### src/rtl/multicycle_control_if.sv
// Bundle of instruction-register fields, ALU flag and datapath controls
// exchanged between the multicycle controller and its datapath.
interface multicycle_control_if;
  logic [5:0] Opcode;
  logic [5:0] Funct;
  logic       Zero;
  logic [2:0] ALUOp;
  logic       ALUSrcA;
  logic [1:0] ALUSrcB;
  logic       IorD;
  logic       MemRead;
  logic       MemWrite;
  logic       IRWrite;
  logic       RegDst;
  logic       MemtoReg;
  logic       RegWrite;
  logic       PCWrite;
  logic [1:0] PCSource;
  logic       InstrDone;
  logic       Illegal;
  logic [3:0] State;

  // datapath side: supplies instruction fields and flag, consumes controls
  modport master (
    output Opcode, Funct, Zero,
    input  ALUOp, ALUSrcA, ALUSrcB, IorD, MemRead, MemWrite, IRWrite,
           RegDst, MemtoReg, RegWrite, PCWrite, PCSource, InstrDone,
           Illegal, State
  );

  modport slave (
    input  Opcode, Funct, Zero,
    output ALUOp, ALUSrcA, ALUSrcB, IorD, MemRead, MemWrite, IRWrite,
           RegDst, MemtoReg, RegWrite, PCWrite, PCSource, InstrDone,
           Illegal, State
  );
endinterface

### src/rtl/multicycle_control.sv
// Multicycle MIPS-subset control FSM: sequences fetch/decode/execute states
// and drives the datapath control lines for each state.
module multicycle_control (
  input  logic                 clk,
  input  logic                 reset,
  multicycle_control_if.slave  bus
);

  typedef enum logic [3:0] {
    S_FETCH  = 4'd0,  S_DECODE = 4'd1,  S_MEMADR = 4'd2,  S_MEMRD = 4'd3,
    S_MEMWB  = 4'd4,  S_MEMWR  = 4'd5,  S_RTEXE  = 4'd6,  S_RTWB  = 4'd7,
    S_ITEXE  = 4'd8,  S_ITWB   = 4'd9,  S_BRANCH = 4'd10, S_JUMP  = 4'd11
  } state_t;

  localparam logic [5:0] OP_RTYPE = 6'b000000;
  localparam logic [5:0] OP_ADDI  = 6'b001000;
  localparam logic [5:0] OP_ORI   = 6'b001101;
  localparam logic [5:0] OP_LUI   = 6'b001111;
  localparam logic [5:0] OP_LW    = 6'b100011;
  localparam logic [5:0] OP_SW    = 6'b101011;
  localparam logic [5:0] OP_BEQ   = 6'b000100;
  localparam logic [5:0] OP_BNE   = 6'b000101;
  localparam logic [5:0] OP_J     = 6'b000010;

  state_t     r_state;
  state_t     w_next;
  logic [5:0] r_opcode;

  logic [2:0] w_aluop;
  logic       w_alusrca;
  logic [1:0] w_alusrcb;
  logic       w_iord, w_memread, w_memwrite, w_irwrite;
  logic       w_regdst, w_memtoreg, w_regwrite, w_pcwrite;
  logic [1:0] w_pcsource;
  logic       w_instrdone, w_illegal;
  logic       w_unused_funct;

  // Funct is decoded downstream from ALUOp=111; it never steers sequencing.
  assign w_unused_funct = ^bus.Funct;

  always_ff @(posedge clk) begin
    if (reset) begin
      r_state  <= S_FETCH;
      r_opcode <= 6'd0;
    end else begin
      r_state <= w_next;
      if (r_state == S_DECODE)
        r_opcode <= bus.Opcode;
    end
  end

  always_comb begin
    w_next      = S_FETCH;
    w_aluop     = 3'b000;
    w_alusrca   = 1'b0;
    w_alusrcb   = 2'b00;
    w_iord      = 1'b0;
    w_memread   = 1'b0;
    w_memwrite  = 1'b0;
    w_irwrite   = 1'b0;
    w_regdst    = 1'b0;
    w_memtoreg  = 1'b0;
    w_regwrite  = 1'b0;
    w_pcwrite   = 1'b0;
    w_pcsource  = 2'b00;
    w_instrdone = 1'b0;
    w_illegal   = 1'b0;
    case (r_state)
      S_FETCH: begin
        w_memread = 1'b1;
        w_irwrite = 1'b1;
        w_alusrcb = 2'b01;
        w_aluop   = 3'b100;
        w_pcwrite = 1'b1;
        w_next    = S_DECODE;
      end
      S_DECODE: begin
        // the opcode latch is loaded this cycle, so decode the live field
        w_alusrcb = 2'b10;
        w_aluop   = 3'b100;
        case (bus.Opcode)
          OP_LW, OP_SW:           w_next = S_MEMADR;
          OP_RTYPE:               w_next = S_RTEXE;
          OP_ADDI, OP_ORI, OP_LUI: w_next = S_ITEXE;
          OP_BEQ, OP_BNE:         w_next = S_BRANCH;
          OP_J:                   w_next = S_JUMP;
          default: begin
            w_illegal = 1'b1;
            w_next    = S_FETCH;
          end
        endcase
      end
      S_MEMADR: begin
        w_alusrca = 1'b1;
        w_alusrcb = 2'b10;
        w_aluop   = 3'b100;
        w_next    = (r_opcode == OP_LW) ? S_MEMRD : S_MEMWR;
      end
      S_MEMRD: begin
        w_memread = 1'b1;
        w_iord    = 1'b1;
        w_next    = S_MEMWB;
      end
      S_MEMWB: begin
        w_regwrite  = 1'b1;
        w_memtoreg  = 1'b1;
        w_instrdone = 1'b1;
      end
      S_MEMWR: begin
        w_memwrite  = 1'b1;
        w_iord      = 1'b1;
        w_instrdone = 1'b1;
      end
      S_RTEXE: begin
        w_alusrca = 1'b1;
        w_aluop   = 3'b111;
        w_next    = S_RTWB;
      end
      S_RTWB: begin
        w_regwrite  = 1'b1;
        w_regdst    = 1'b1;
        w_instrdone = 1'b1;
      end
      S_ITEXE: begin
        w_alusrca = 1'b1;
        w_next    = S_ITWB;
        case (r_opcode)
          OP_ORI: begin w_alusrcb = 2'b11; w_aluop = 3'b101; end
          OP_LUI: begin w_alusrcb = 2'b11; w_aluop = 3'b110; end
          default: begin w_alusrcb = 2'b10; w_aluop = 3'b100; end
        endcase
      end
      S_ITWB: begin
        w_regwrite  = 1'b1;
        w_instrdone = 1'b1;
      end
      S_BRANCH: begin
        w_alusrca   = 1'b1;
        w_aluop     = 3'b001;
        w_pcsource  = 2'b01;
        w_instrdone = 1'b1;
        w_pcwrite   = (r_opcode == OP_BNE) ? ~bus.Zero : bus.Zero;
      end
      S_JUMP: begin
        w_pcsource  = 2'b10;
        w_pcwrite   = 1'b1;
        w_instrdone = 1'b1;
      end
      default: w_next = S_FETCH;
    endcase
  end

  assign bus.ALUOp     = w_aluop;
  assign bus.ALUSrcA   = w_alusrca;
  assign bus.ALUSrcB   = w_alusrcb;
  assign bus.IorD      = w_iord;
  assign bus.MemRead   = w_memread;
  assign bus.RegDst    = w_regdst;
  assign bus.MemtoReg  = w_memtoreg;
  assign bus.PCSource  = w_pcsource;
  assign bus.State     = r_state;
  // state-changing strobes are suppressed while reset is held
  assign bus.PCWrite   = w_pcwrite   & ~reset;
  assign bus.IRWrite   = w_irwrite   & ~reset;
  assign bus.MemWrite  = w_memwrite  & ~reset;
  assign bus.RegWrite  = w_regwrite  & ~reset;
  assign bus.InstrDone = w_instrdone & ~reset;
  assign bus.Illegal   = w_illegal   & ~reset;

endmodule

### src/flat_wrapper.sv
// flat-port wrapper written by rule: the top's interface ports become plain ports
module multicycle_control_flat 
  (clk, reset, bus_Opcode, bus_Funct, bus_Zero, bus_ALUOp, bus_ALUSrcA, bus_ALUSrcB, bus_IorD, bus_MemRead, bus_MemWrite, bus_IRWrite, bus_RegDst, bus_MemtoReg, bus_RegWrite, bus_PCWrite, bus_PCSource, bus_InstrDone, bus_Illegal, bus_State);
  multicycle_control_if bus_i ();
  input  logic clk;
  input  logic reset;
  input wire logic [$bits(bus_i.Opcode)-1:0] bus_Opcode;
  input wire logic [$bits(bus_i.Funct)-1:0] bus_Funct;
  input wire logic [$bits(bus_i.Zero)-1:0] bus_Zero;
  output wire logic [$bits(bus_i.ALUOp)-1:0] bus_ALUOp;
  output wire logic [$bits(bus_i.ALUSrcA)-1:0] bus_ALUSrcA;
  output wire logic [$bits(bus_i.ALUSrcB)-1:0] bus_ALUSrcB;
  output wire logic [$bits(bus_i.IorD)-1:0] bus_IorD;
  output wire logic [$bits(bus_i.MemRead)-1:0] bus_MemRead;
  output wire logic [$bits(bus_i.MemWrite)-1:0] bus_MemWrite;
  output wire logic [$bits(bus_i.IRWrite)-1:0] bus_IRWrite;
  output wire logic [$bits(bus_i.RegDst)-1:0] bus_RegDst;
  output wire logic [$bits(bus_i.MemtoReg)-1:0] bus_MemtoReg;
  output wire logic [$bits(bus_i.RegWrite)-1:0] bus_RegWrite;
  output wire logic [$bits(bus_i.PCWrite)-1:0] bus_PCWrite;
  output wire logic [$bits(bus_i.PCSource)-1:0] bus_PCSource;
  output wire logic [$bits(bus_i.InstrDone)-1:0] bus_InstrDone;
  output wire logic [$bits(bus_i.Illegal)-1:0] bus_Illegal;
  output wire logic [$bits(bus_i.State)-1:0] bus_State;
  assign bus_i.Opcode = bus_Opcode;
  assign bus_i.Funct = bus_Funct;
  assign bus_i.Zero = bus_Zero;
  assign bus_ALUOp = bus_i.ALUOp;
  assign bus_ALUSrcA = bus_i.ALUSrcA;
  assign bus_ALUSrcB = bus_i.ALUSrcB;
  assign bus_IorD = bus_i.IorD;
  assign bus_MemRead = bus_i.MemRead;
  assign bus_MemWrite = bus_i.MemWrite;
  assign bus_IRWrite = bus_i.IRWrite;
  assign bus_RegDst = bus_i.RegDst;
  assign bus_MemtoReg = bus_i.MemtoReg;
  assign bus_RegWrite = bus_i.RegWrite;
  assign bus_PCWrite = bus_i.PCWrite;
  assign bus_PCSource = bus_i.PCSource;
  assign bus_InstrDone = bus_i.InstrDone;
  assign bus_Illegal = bus_i.Illegal;
  assign bus_State = bus_i.State;
  multicycle_control u_core (.clk(clk), .reset(reset), .bus(bus_i));
endmodule
### config.mk
export PLATFORM = asap7
export DESIGN_NAME = multicycle_control_flat
export DESIGN_NICKNAME = d
export VERILOG_FILES = /design/src/rtl/multicycle_control_if.sv /design/src/rtl/multicycle_control.sv /design/src/flat_wrapper.sv
export SDC_FILE = /design/constraint.sdc
export NUM_CORES = 1
export LEC_CHECK = 0
export BUFFER_PORTS_ARGS = -buffer_cell BUFx2_ASAP7_75t_R
export CORE_UTILIZATION = 25
export CORNER = TC
export DETAILED_ROUTE_END_ITERATION = 8
export REMOVE_ABC_BUFFERS = 1
export SYNTH_ARGS = -nofsm -noshare
export SYNTH_HDL_FRONTEND = slang
export SYNTH_SLANG_ARGS = --single-unit
### constraint.sdc
# times in ps, capacitances in fF
create_clock -name clk -period 275 [get_ports clk]
set_input_delay 41.25 -clock clk [delete_from_list [all_inputs] [get_ports clk]]
set_output_delay 41.25 -clock clk [all_outputs]
set_load 5 [all_outputs]
# After elaboration in Yosys (flattened, before gate mapping)
# Cells that the tools add are included.
dict set report totals {
  reg_bits 10
  in_bits 15
  output_inout_bits 22
  word_cells 69
}
dict set report classes {
  eq_ne 23
  muxes 21
  bitwise_logic 8
  reduce_logical 15
}
# op count
set op_table {}
lappend op_table {{$eq A6 B4 Y1 const B} 5}
lappend op_table {{$pmux W4 S6} 1}
lappend op_table {{$pmux W4 S5} 1}
lappend op_table {{$eq A6 B3 Y1 const B} 3}
lappend op_table {{$eq A6 B6 Y1 const B} 3}
lappend op_table {{$eq A4 B3 Y1 const B} 4}
lappend op_table {{$eq A4 B4 Y1 const B} 4}
lappend op_table {{$reduce_or A2 Y1} 7}
lappend op_table {{$mux W1} 13}
lappend op_table {{$pmux W3 S4} 1}
lappend op_table {{$reduce_or A3 Y1} 3}
lappend op_table {{$reduce_or A9 Y1} 1}
lappend op_table {{$eq A4 B2 Y1 const B} 2}
lappend op_table {{$pmux W2 S2} 2}
lappend op_table {{$and A1 B1 Y1} 6}
lappend op_table {{$eq A6 B2 Y1 const B} 1}
lappend op_table {{$logic_not A6 Y1} 1}
lappend op_table {{$pmux W2 S3} 1}
lappend op_table {{$reduce_or A6 Y1} 1}
lappend op_table {{$eq A4 B1 Y1 const B} 1}
lappend op_table {{$logic_not A4 Y1} 1}
lappend op_table {{$reduce_or A4 Y1} 1}
lappend op_table {{$mux W3} 1}
lappend op_table {{$not A1 Y1} 2}
lappend op_table {{$pmux W1 S2} 1}

# Logic depth before layout (Yosys ltp)
# Gate-level depths: netlist of the first run.
dict set report depth {
  depth_word 5
  mapped_depth 7
  depth_no_buf 5
}

# Worst setup path before layout of the first run
# No wires, ideal clock.
dict set report synth_path {
  kind {flip-flop to output port}
  from {register u_core.r_state[2] (netlist: u_core.bus.State[2])}
  to {output port bus_Illegal}
  t_arrival_ps 234.1
  required_time_ps 233.8
  path_slack_ps -0.3
  path_stages_with_launch 7
  path_buffers 2
  cell_sequence {DFFHQNx1 > INVx2 > OR3x1 > BUFx6f > BUFx3 > NOR2x1 > AND3x1}
}
dict set report synth_via {
  elab_chain_cells 3
}
# item line_no
set synth_rtl {}
lappend synth_rtl {{start: declaration} multicycle_control.sv:25} ;# state_t r_state;
lappend synth_rtl {{start signal: assignment} multicycle_control.sv:46} ;# r_state <= w_next;
lappend synth_rtl {{$eq A4 B1 Y1} multicycle_control.sv:68} ;# case (r_state)
lappend synth_rtl {{$mux W1} multicycle_control.sv:68}
lappend synth_rtl {{$and A1 B1 Y1} multicycle_control.sv:168} ;# assign bus.Illegal = w_illegal & ~reset;
lappend synth_rtl {{end: declaration} flat_wrapper.sv:23} ;# output wire logic [$bits(bus_i.Illegal)-1:0] bus_Illegal;
# No other way between the ends.

# Final worst setup path of the first run
dict set report layout_path {
  from {register u_core.r_opcode[0]}
  to {output port bus_PCWrite}
}
dict set report layout_via {
  elab_chain_cells 4
}
# item line_no
set layout_rtl {}
lappend layout_rtl {{start: declaration} multicycle_control.sv:27} ;# logic [5:0] r_opcode;
lappend layout_rtl {{start signal: assignment} multicycle_control.sv:48} ;# r_opcode <= bus.Opcode;
lappend layout_rtl {{$eq A6 B3 Y1} multicycle_control.sv:142} ;# w_pcwrite = (r_opcode == OP_BNE) ? ~bus.Zero : bus.Zero;
lappend layout_rtl {{$mux W1} multicycle_control.sv:142}
lappend layout_rtl {{$pmux W1 S2} multicycle_control.sv:68}
lappend layout_rtl {{$and A1 B1 Y1} multicycle_control.sv:163} ;# assign bus.PCWrite = w_pcwrite & ~reset;
lappend layout_rtl {{end: declaration} flat_wrapper.sv:20} ;# output wire logic [$bits(bus_i.PCWrite)-1:0] bus_PCWrite;
# No other way between the ends.

==> results_dict.tcl, run 1 <==
set metrics [dict create \
    slew_headroom_pct 79.0 \
    dr.first_iter.drc_count 20 \
    setup_total_negative_slack_ps -79.6 \
    syn_area_per_cell_um2 0.109 \
    multiInputGateArea_um2 9.20 \
    syn_area_um2 14.1 \
    timing.hold.worst.class "primary input to flip-flop" \
    relative_area_change_from_synthesis_to_final_layout_pct 40.9 \
    static_leakage_uw 0.0213 \
    crit_path_max_fanout 2 \
    netlist_instances 129 \
    worstSetupEndpointType "output pin" \
    worst-slew-pin-transition_ps 67.3 \
    cts_hold_buffers 0 \
    tritoncts "built" \
    synth.yosys.seq_area_share_pct 20.7 \
    synth_cell_type_count 28 \
    finalSetupViolations 9 \
    numPortBuffers 30 \
    hold_viol_final 0 \
    firstDrtPassIters 4 \
    min_delay_worst_endpoint "u_core.bus.State[3]$_SDFF_PP0_" \
    ff_latch_area_um2 2.95 \
    max_cap_viol_count 0 \
    die_w_um 9.51 \
    routabilityCongestion 0.501 \
    synth_top_cell_by_area "DFFHQNx1" \
    dpl-instance-area_um2 17.7 \
    via_count 1327 \
    clock_path_buffers 2 \
    ctsHtreeMaxLevel 1 \
    globalRoute.totalOverflow 0 \
    place.detailed.instances 211 \
    route.final.wire_length_um 326 \
    first_global_vias 1171 \
    synth.ff_latch_count 10 \
    worstHoldStart "bus_Opcode[4]" \
    whs_path_depth 3 \
    vias_per_cell 5.82 \
    max_freq_mhz 3420 \
    period_share_pct 106 \
    async_flop_share_pct 0 \
    post-route-drc-count 0 \
    maximum_number_of_pins_on_one_net_before_global_route_repair 15 \
    wl_per_cell_um 1.43 \
    final_non_filler_cell_area_um2 19.8 \
    setup_slack_ps -17.4 \
    setup_repair_after_global_routing_missed_its_margin "yes" \
    dp_hpwl_um 242 \
    worst_ep_required_time_ps 234 \
    final.setup_skew_ps 3.46 \
    r2r_setup_slack_ps 10 \
    fin_crit_ps 292 \
    vdd_drop_max_uv 1470 \
    floorplan.initialDensity_pct 25.9 \
    placement_rows 27 \
    root_buffer "BUFx2" \
    synth_common_cells "INVx1, OA211x2, AND3x1" \
    clock_latency_ps 40 \
    postSynth.topFlopCell "DFFHQNx1" \
    tritoncts_num_sinks 10 \
    critPathLaunchType "flip-flop" \
    fp.dieH_um 9.51 \
    outcome "finished with violations" \
    critical_path_arrival_ps 251 \
    top_level_ports 37 \
    numCtsBuffers 3 \
    reg2reg_depth 7 \
    cts.reportedPaths.clkPinSlew_ps 21 \
    most_numerous_cell_in_the_yosys_netlist "INVx1" \
    worst_setup_path_startpoint "u_core.r_opcode[0]$_SDFFE_PP0P_" \
    violations_in_the_final_reports "setup timing" \
    yosys-top-cells-area "DFFHQNx1, OA211x2, AND3x1" \
    total_global_routing_track_utilization_pct 4.53 \
    drt.antenna.violating_nets 0 \
    critPathKind "flip-flop to output pin" \
    n_antenna_cell 0 \
    total_die_area_um2 90.3 \
    finish.net_count 190 \
    synth_top_area_share_pct 20.7 \
    yosys_warnings 1 \
    fp.coreArea_um2 54.3 \
    finalMaxSlewViolations 0 \
    fillers 280 \
    post_layout_nonfiller_instances 228 \
    first_pass_grt_wire_length_um 524 \
    layout-drive-gt1-share_pct 54.0 \
    power_density_mw_per_mm2 6910 \
    worst_r2r_startpoint "u_core.bus.State[1]$_SDFF_PP0_" \
    critical_path.reg2reg.endpoint "u_core.bus.State[3]$_SDFF_PP0_" \
]
==> power breakdown <==
group          internal (uW)  switching (uW)  leakage [uW]
clock network           17.8            14.9      0.000341
logic                   26.2            28.0        0.0186
registers               47.4            2.84       0.00235
==> layout by cell type (no fill, tap or decap), types with 3 or more instances in the layout <==
| master | instances |
|---|---|
| OR4x1 | 6 |
| INVx1 | 14 |
| AO21x1 | 6 |
| DFFHQNx1 | 8 |
| BUFx6f | 7 |
| BUFx2 | 26 |
| OA211x2 | 13 |
| NAND2x1 | 9 |
| NOR2x1 | 3 |
| AND4x1 | 3 |
| BUFx4f | 4 |
| AND3x1 | 11 |
| OA21x2 | 6 |
| AND2x2 | 4 |
| BUFx3 | 21 |
| OR3x1 | 9 |
==> routing by layer <==
layer,up-vias,global-route usage [%],wire [um]
M1,538,-,-
M2,690,10.8,134
M3,86,8.30,152
M4,13,1.79,32
M5,0,1.15,6
M6,0,0,0
M7,-,0,0
==> critical path: stages, from the launching register on <==
cell	delay (ps)
DFFHQNx1	55
INVx1	12
AND3x1	28
AND4x1	33
XOR2x2	29
AO32x1	30
BUFx3	24
==> what timing repair did <==
action	CTS	global route
pin swaps	11	5
setup buffers	10	2
cloned	1	0
setup endpoints to repair	14	14
gates resized for setup	20	7
==> kinds of logic (layout without fill, tap and decap cells) <==
logic type / count (synthesis) / after routing / synth area share, %
buffers and inverters: 31 / 76 / 14.5
DFF: 10 / 10 / 20.7
and+or+nand+nor: 52 / 52 / 35.3
AOI/OAI and AO/OA: 32 / 32 / 24.8
xor gates and xnor gates: 4 / 4 / 4.66
==> worst max path at each step <==
stage                                     endpoint  slack [ps]  depth (start not counted)
detailed placement                    bus_ALUOp[1]           9                          6
global route                          bus_ALUOp[1]         -26                          6
global placement                      bus_ALUOp[1]          10                          6
floorplan           u_core.bus.State[2]$_SDFF_PP0_         -45                          5
finish                                 bus_PCWrite         -17                          6
CTS                                   bus_ALUOp[1]         -22                          6
==> sequential cells by signal, indices dropped and copies added, names as in the netlist <==
name	count
u_core.bus.State	4
u_core.r_opcode	6
==> final cells by class <==
type                            count  area share, %
Clock buffer                        4           1.69
Inverter                           18           4.56
Sequential cell                    10           14.8
Timing Repair Buffer               54           24.6
Multi-Input combinational cell     88           46.4
Tap cell                           54           7.94
==> stage by stage <==
| stage | utilization (%) | hold WS, ps | setup slack, ps | total power (uW) |
|---|---|---|---|---|
| 2_1_floorplan | - | 51.5 | -45.2 | 84.6 |
| 3_3_place_gp | 32.6 | 79.1 | 10.1 | 99.4 |
| 3_5_place_dp | 32.6 | 78.6 | 9.13 | 99.4 |
| 4_1_cts | 35.8 | 31.4 | -22.1 | 137 |
| 5_1_grt | 36.5 | 31.4 | -26.1 | 141 |
| 6_report | 36.5 | 32.5 | -17.4 | 137 |
Power figures use the tool's default switching activity.
==> run 2, diff against run 1 <==
--- a/config.mk
+++ b/config.mk
@@ -14,2 +14,3 @@
 export SYNTH_HDL_FRONTEND = slang
 export SYNTH_SLANG_ARGS = --single-unit
+export TNS_END_PERCENT = 30
==> constraint.sdc (replaced) <==
# times in ps, capacitances in fF
create_clock -name clk -period 275 [get_ports clk]
set_input_delay 13.75 -clock clk [delete_from_list [all_inputs] [get_ports clk]]
set_output_delay 13.75 -clock clk [all_outputs]
set_load 5 [all_outputs]
==> results_dict.tcl, run 2 (same netlist as run 1, synthesis figures left out) <==
set metrics [dict create \
    final.setup_skew_ps 2.02 \
    ctsHtreeMaxLevel 1 \
    critical_path.endpoint "bus_ALUOp[0]" \
    route.final.wire_length_um 304 \
    cts.reportedPaths.clkPinSlew_ps 17 \
    dp_hpwl_um 238 \
    total_die_area_um2 90.3 \
    worst_r2r_startpoint "u_core.bus.State[0]$_SDFF_PP0_" \
    max_freq_mhz 3720 \
    vdd_drop_max_uv 1410 \
    relative_area_change_from_synthesis_to_final_layout_pct 30.9 \
    whs_path_depth 3 \
    drt.antenna.violating_nets 0 \
    root_buffer "BUFx2" \
    finalMaxSlewViolations 0 \
    total_global_routing_track_utilization_pct 4.18 \
    post-route-drc-count 0 \
    route.layer.m2.wl_um 135 \
    layout-drive-gt1-share_pct 49.4 \
    fin_crit_ps 268 \
    holdWs_ps 7.41 \
    cts_hold_buffers 0 \
    first_pass_grt_wire_length_um 491 \
    number_of_flip_flops_in_the_largest_register 6 \
    max_cap_viol_count 0 \
    timing.hold.worst.class "primary input to flip-flop" \
    clock_latency_ps 38 \
    numCtsBuffers 3 \
    setup_total_negative_slack_ps 0 \
    tritoncts "built" \
    worst-slew-pin-transition_ps 67.2 \
    dr.first_iter.drc_count 18 \
    worst_ep_required_time_ps 261 \
    finalSetupViolations 0 \
    fp.dieH_um 9.51 \
    fp.coreArea_um2 54.3 \
    n_antenna_cell 0 \
    static_leakage_uw 0.0181 \
    via_count 1221 \
    placement_rows 27 \
    critPathLaunchType "flip-flop" \
    numPortBuffers 30 \
    power_density_mw_per_mm2 6720 \
    globalRoute.totalOverflow 0 \
    most-common-layout-cells "BUFx2, INVx1, OA211x2, BUFx3, AND3x1" \
    maximum_number_of_pins_on_one_net_before_global_route_repair 15 \
    critical_path.reg2reg.endpoint "u_core.bus.State[3]$_SDFF_PP0_" \
    hold_viol_final 0 \
    vias_per_cell 5.60 \
    tritoncts_num_sinks 10 \
    worstSetupEndpointType "output pin" \
    crit_path_max_fanout 10 \
    m3_wirelength_um 133 \
    floorplan.initialDensity_pct 25.9 \
    mostFrequentLayoutCell "BUFx2" \
    worst_setup_path_startpoint "u_core.bus.State[2]$_SDFF_PP0_" \
    finish.net_count 181 \
    outcome "finished, final reports clean" \
    detailroute.wirelength.m4_um 29 \
    slew_headroom_pct 79.0 \
    routabilityCongestion 0.500 \
    wl_per_cell_um 1.39 \
    largest-register "u_core.r_opcode" \
    die_w_um 9.51 \
    first_global_vias 1103 \
    critical_path_arrival_ps 255 \
    clock_path_buffers 2 \
    fillers 277 \
    firstDrtPassIters 3 \
    period_share_pct 97.6 \
    top_level_ports 37 \
    critPathKind "flip-flop to output pin" \
    reg2reg_depth 5 \
    r2r_setup_slack_ps 31 \
]
[run 2: timing repair]
| action | CTS | global route |
|---|---|---|
| setup endpoints to repair | 4 | 5 |
| setup buffers | 3 | 4 |
| hold endpoints to repair | 0 | 0 |
| pin swaps | 1 | 3 |
| gates resized for setup | 2 | 6 |
[run 2: worst min-delay path by stage]
stage                  start  slack (ps)                        endpoint
2_1_floorplan          reset          24  u_core.bus.State[1]$_SDFF_PP0_
3_3_place_gp   bus_Opcode[4]          53  u_core.bus.State[3]$_SDFF_PP0_
3_5_place_dp   bus_Opcode[4]          51  u_core.bus.State[3]$_SDFF_PP0_
4_1_cts        bus_Opcode[4]           8  u_core.bus.State[3]$_SDFF_PP0_
5_1_grt                reset           7  u_core.bus.State[1]$_SDFF_PP0_
6_report               reset           7  u_core.bus.State[1]$_SDFF_PP0_
[run 2: per-layer routing]
layer	part of all wire [%]	GRT usage, %
M2	44	10.0
M3	44	7.45
M4	9.5	1.98
M5	1.6	0.960
M6	0	0
M7	0	0
[run 2: critical path, cell delays in order (launching register included)]
cell and delay [ps]:
DFFHQNx1 57, BUFx3 28, BUFx4f 25, AND2x2 27, AND2x2 23, AO221x1 32, BUFx3 25
[run 2: power by group]
part	leakage (uW)	total (uW)	internal (uW)	switching, uW
Combinational	0.0156	49.4	22.9	26.4
Clock	0.000205	23.7	11.2	12.5
Sequential	0.00230	50.8	47.6	3.27
[run 2: layout make-up]
type	instances	area [um2]	area share, %
Multi-Input combinational cell	88	9.13	49.5
Timing Repair Buffer	45	3.73	20.3
Sequential cell	10	2.93	15.9
Tap cell	54	1.57	8.54
Inverter	18	0.846	4.59
Clock buffer	3	0.219	1.19
[run 2: stage by stage]
step | std cells | utilization [%] | worst slack [ps] | total power, uW | cell area [um2]
2_1_floorplan | 116 | - | -45.2 | 84.6 | 12.9
3_3_place_gp | 208 | 32.0 | 28.7 | 98.5 | 17.4
3_5_place_dp | 208 | 32.0 | 29.2 | 98.5 | 17.4
4_1_cts | 214 | 33.0 | -1.67 | 122 | 17.9
5_1_grt | 218 | 33.9 | -0.227 | 128 | 18.4
6_report | 218 | 33.9 | 6.54 | 124 | 18.4
==> run 3, diff against run 2 <==
BUFFER_PORTS_ARGS = -buffer_cell BUFx4_ASAP7_75t_R   (was -buffer_cell BUFx2_ASAP7_75t_R)
==> results_dict.tcl, run 3 (same netlist as run 1, synthesis figures left out) <==
set metrics [dict create \
    critPathLaunchType "flip-flop" \
    clock_path_buffers 2 \
    ctsHtreeMaxLevel 1 \
    relative_area_change_from_synthesis_to_final_layout_pct 35.8 \
    critPathKind "flip-flop to output pin" \
    fp.coreArea_um2 54.3 \
    crit_path_max_fanout 5 \
    firstDrtPassIters 2 \
    wl_per_cell_um 1.43 \
    placement_rows 27 \
    n_antenna_cell 0 \
    globalRoute.totalOverflow 0 \
    die_w_um 9.51 \
    fin_crit_ps 275 \
    post_layout_nonfiller_instances 215 \
    mostFrequentLayoutCell "BUFx4" \
    total_global_routing_track_utilization_pct 4.27 \
    period_share_pct 99.9 \
    most-common-layout-cells "BUFx4, INVx1, OA211x2, AND3x1" \
    max_cap_viol_count 0 \
    clock_latency_ps 40 \
    r2r_setup_slack_ps 46 \
    static_leakage_uw 0.0199 \
    whs_path_depth 3 \
    layout-drive-gt1-share_pct 49.1 \
    tritoncts_num_sinks 10 \
    cp_slowest_cell "DFFHQNx1" \
    critical_path_arrival_ps 261 \
    cts.reportedPaths.clkPinSlew_ps 19 \
    maximum_number_of_pins_on_one_net_before_global_route_repair 15 \
    worst_ep_required_time_ps 261 \
    finalMaxSlewViolations 0 \
    post-route-drc-count 0 \
    via_count 1206 \
    fillers 291 \
    crit_path_cells "NAND2x1, OR3x1, OR4x1, INVx1, AO221x1, BUFx6f" \
    numPortBuffers 30 \
    floorplan.initialDensity_pct 25.9 \
    vdd_drop_max_uv 1530 \
    ff_latch_area_um2 2.93 \
    tritoncts "built" \
    first_pass_grt_wire_length_um 508 \
    path_delay_family "simple AND/OR/NAND/NOR gates" \
    setup_repair_after_global_routing_missed_its_margin "yes" \
    slew_headroom_pct 78.1 \
    dr.first_iter.drc_count 32 \
    routabilityCongestion 0.505 \
    total_die_area_um2 90.3 \
    outcome "finished, final reports clean" \
    root_buffer "BUFx2" \
    worst_path_largest_cell_delay_ps 69 \
    timing.hold.worst.class "primary input to flip-flop" \
    max_freq_mhz 3640 \
    worstSetupEndpointType "output pin" \
    reg2reg_depth 5 \
    worst-path-buf-inv 2 \
    route.final.wire_length_um 308 \
    min_delay_worst_endpoint "u_core.bus.State[3]$_SDFF_PP0_" \
    vias_per_cell 5.61 \
    worst-slew-pin-transition_ps 70.0 \
    number_of_flip_flops_in_the_largest_register 6 \
    final.setup_skew_ps 3.30 \
    place.detailed.instances 208 \
    cts_hold_buffers 0 \
    fp.dieH_um 9.51 \
    worstHoldStart "bus_Opcode[4]" \
    largest-register "u_core.r_opcode" \
    dp_hpwl_um 246 \
    multiInputGateArea_um2 9.14 \
    numCtsBuffers 3 \
    drt.antenna.violating_nets 0 \
    first_global_vias 1138 \
    critical_path.reg2reg.endpoint "u_core.bus.State[2]$_SDFF_PP0_" \
    finalSetupViolations 0 \
    top_level_ports 37 \
    power_density_mw_per_mm2 7090 \
    post-layout-total-power_uw 136 \
    hold_viol_final 0 \
    worst_r2r_startpoint "u_core.bus.State[1]$_SDFF_PP0_" \
    finish.net_count 177 \
]
==> run 3: worst max-delay path by stage <==
stage,startpoint,to,slack [ps],cells after the start
floorplan,u_core.bus.State[2]$_SDFF_PP0_,u_core.bus.State[2]$_SDFF_PP0_,-45,5
global placement,u_core.bus.State[3]$_SDFF_PP0_,bus_ALUSrcB[1],32,5
detailed placement,u_core.bus.State[3]$_SDFF_PP0_,bus_ALUSrcB[1],33,5
CTS,u_core.bus.State[1]$_SDFF_PP0_,bus_ALUOp[0],-5,5
global route,u_core.bus.State[0]$_SDFF_PP0_,bus_ALUOp[0],-8,6
finish,u_core.bus.State[0]$_SDFF_PP0_,bus_ALUOp[0],0.2,6
==> run 3: per-layer routing <==
metal / share of wire, % / GRT usage [%] / vias up / wire (um)
M1: - / - / 513 / -
M2: 46 / 10.5 / 634 / 142
M3: 44 / 7.66 / 46 / 134
M4: 7.5 / 1.65 / 13 / 23
M5: 1.9 / 1.06 / 0 / 6
M6: 0 / 0 / 0 / 0
M7: 0 / 0 / - / 0
==> run 3: final cells by class <==
cell class	instances	area share [%]
Clock buffer	4	1.75
Inverter	18	4.50
Multi-Input combinational cell	88	47.8
Sequential cell	10	15.3
Tap cell	54	8.23
Timing Repair Buffer	41	22.4
==> run 3: repair_timing <==
action	in CTS	in global routing
setup buffers	1	2
gates resized for setup	4	9
pin swaps	2	4
endpoints found under the setup margin	6	6
==> run 3: power by group <==
part | leakage (uW) | total, uW | internal, uW | switching (uW)
Clock | 0.000341 | 32.7 | 17.8 | 14.9
Sequential | 0.00230 | 50.8 | 47.4 | 3.40
Combinational | 0.0173 | 52.1 | 25.9 | 26.3
Total | 0.0199 | 136 | 91.0 | 44.6
==> run 3: tightest hold or removal path, cell delays in order <==
cell	delay [ps]
BUFx4	22
OR4x1	17
AOI21x1	9
==> run 3: stage by stage <==
step | area, um2 | TNS [ps] | hold WS, ps | util [%] | worst slack, ps
finish | 19.1 | 0 | 6.54 | 35.2 | 0.179
global route | 19.1 | -32.9 | 5.18 | 35.2 | -7.57
CTS | 18.7 | -14.8 | 5.25 | 34.5 | -4.76
detailed placement | 18.2 | 0 | 52.6 | 33.5 | 33.0
global placement | 18.2 | 0 | 53.2 | 33.5 | 32.1
floorplan | 12.9 | -149 | 24.0 | - | -45.2
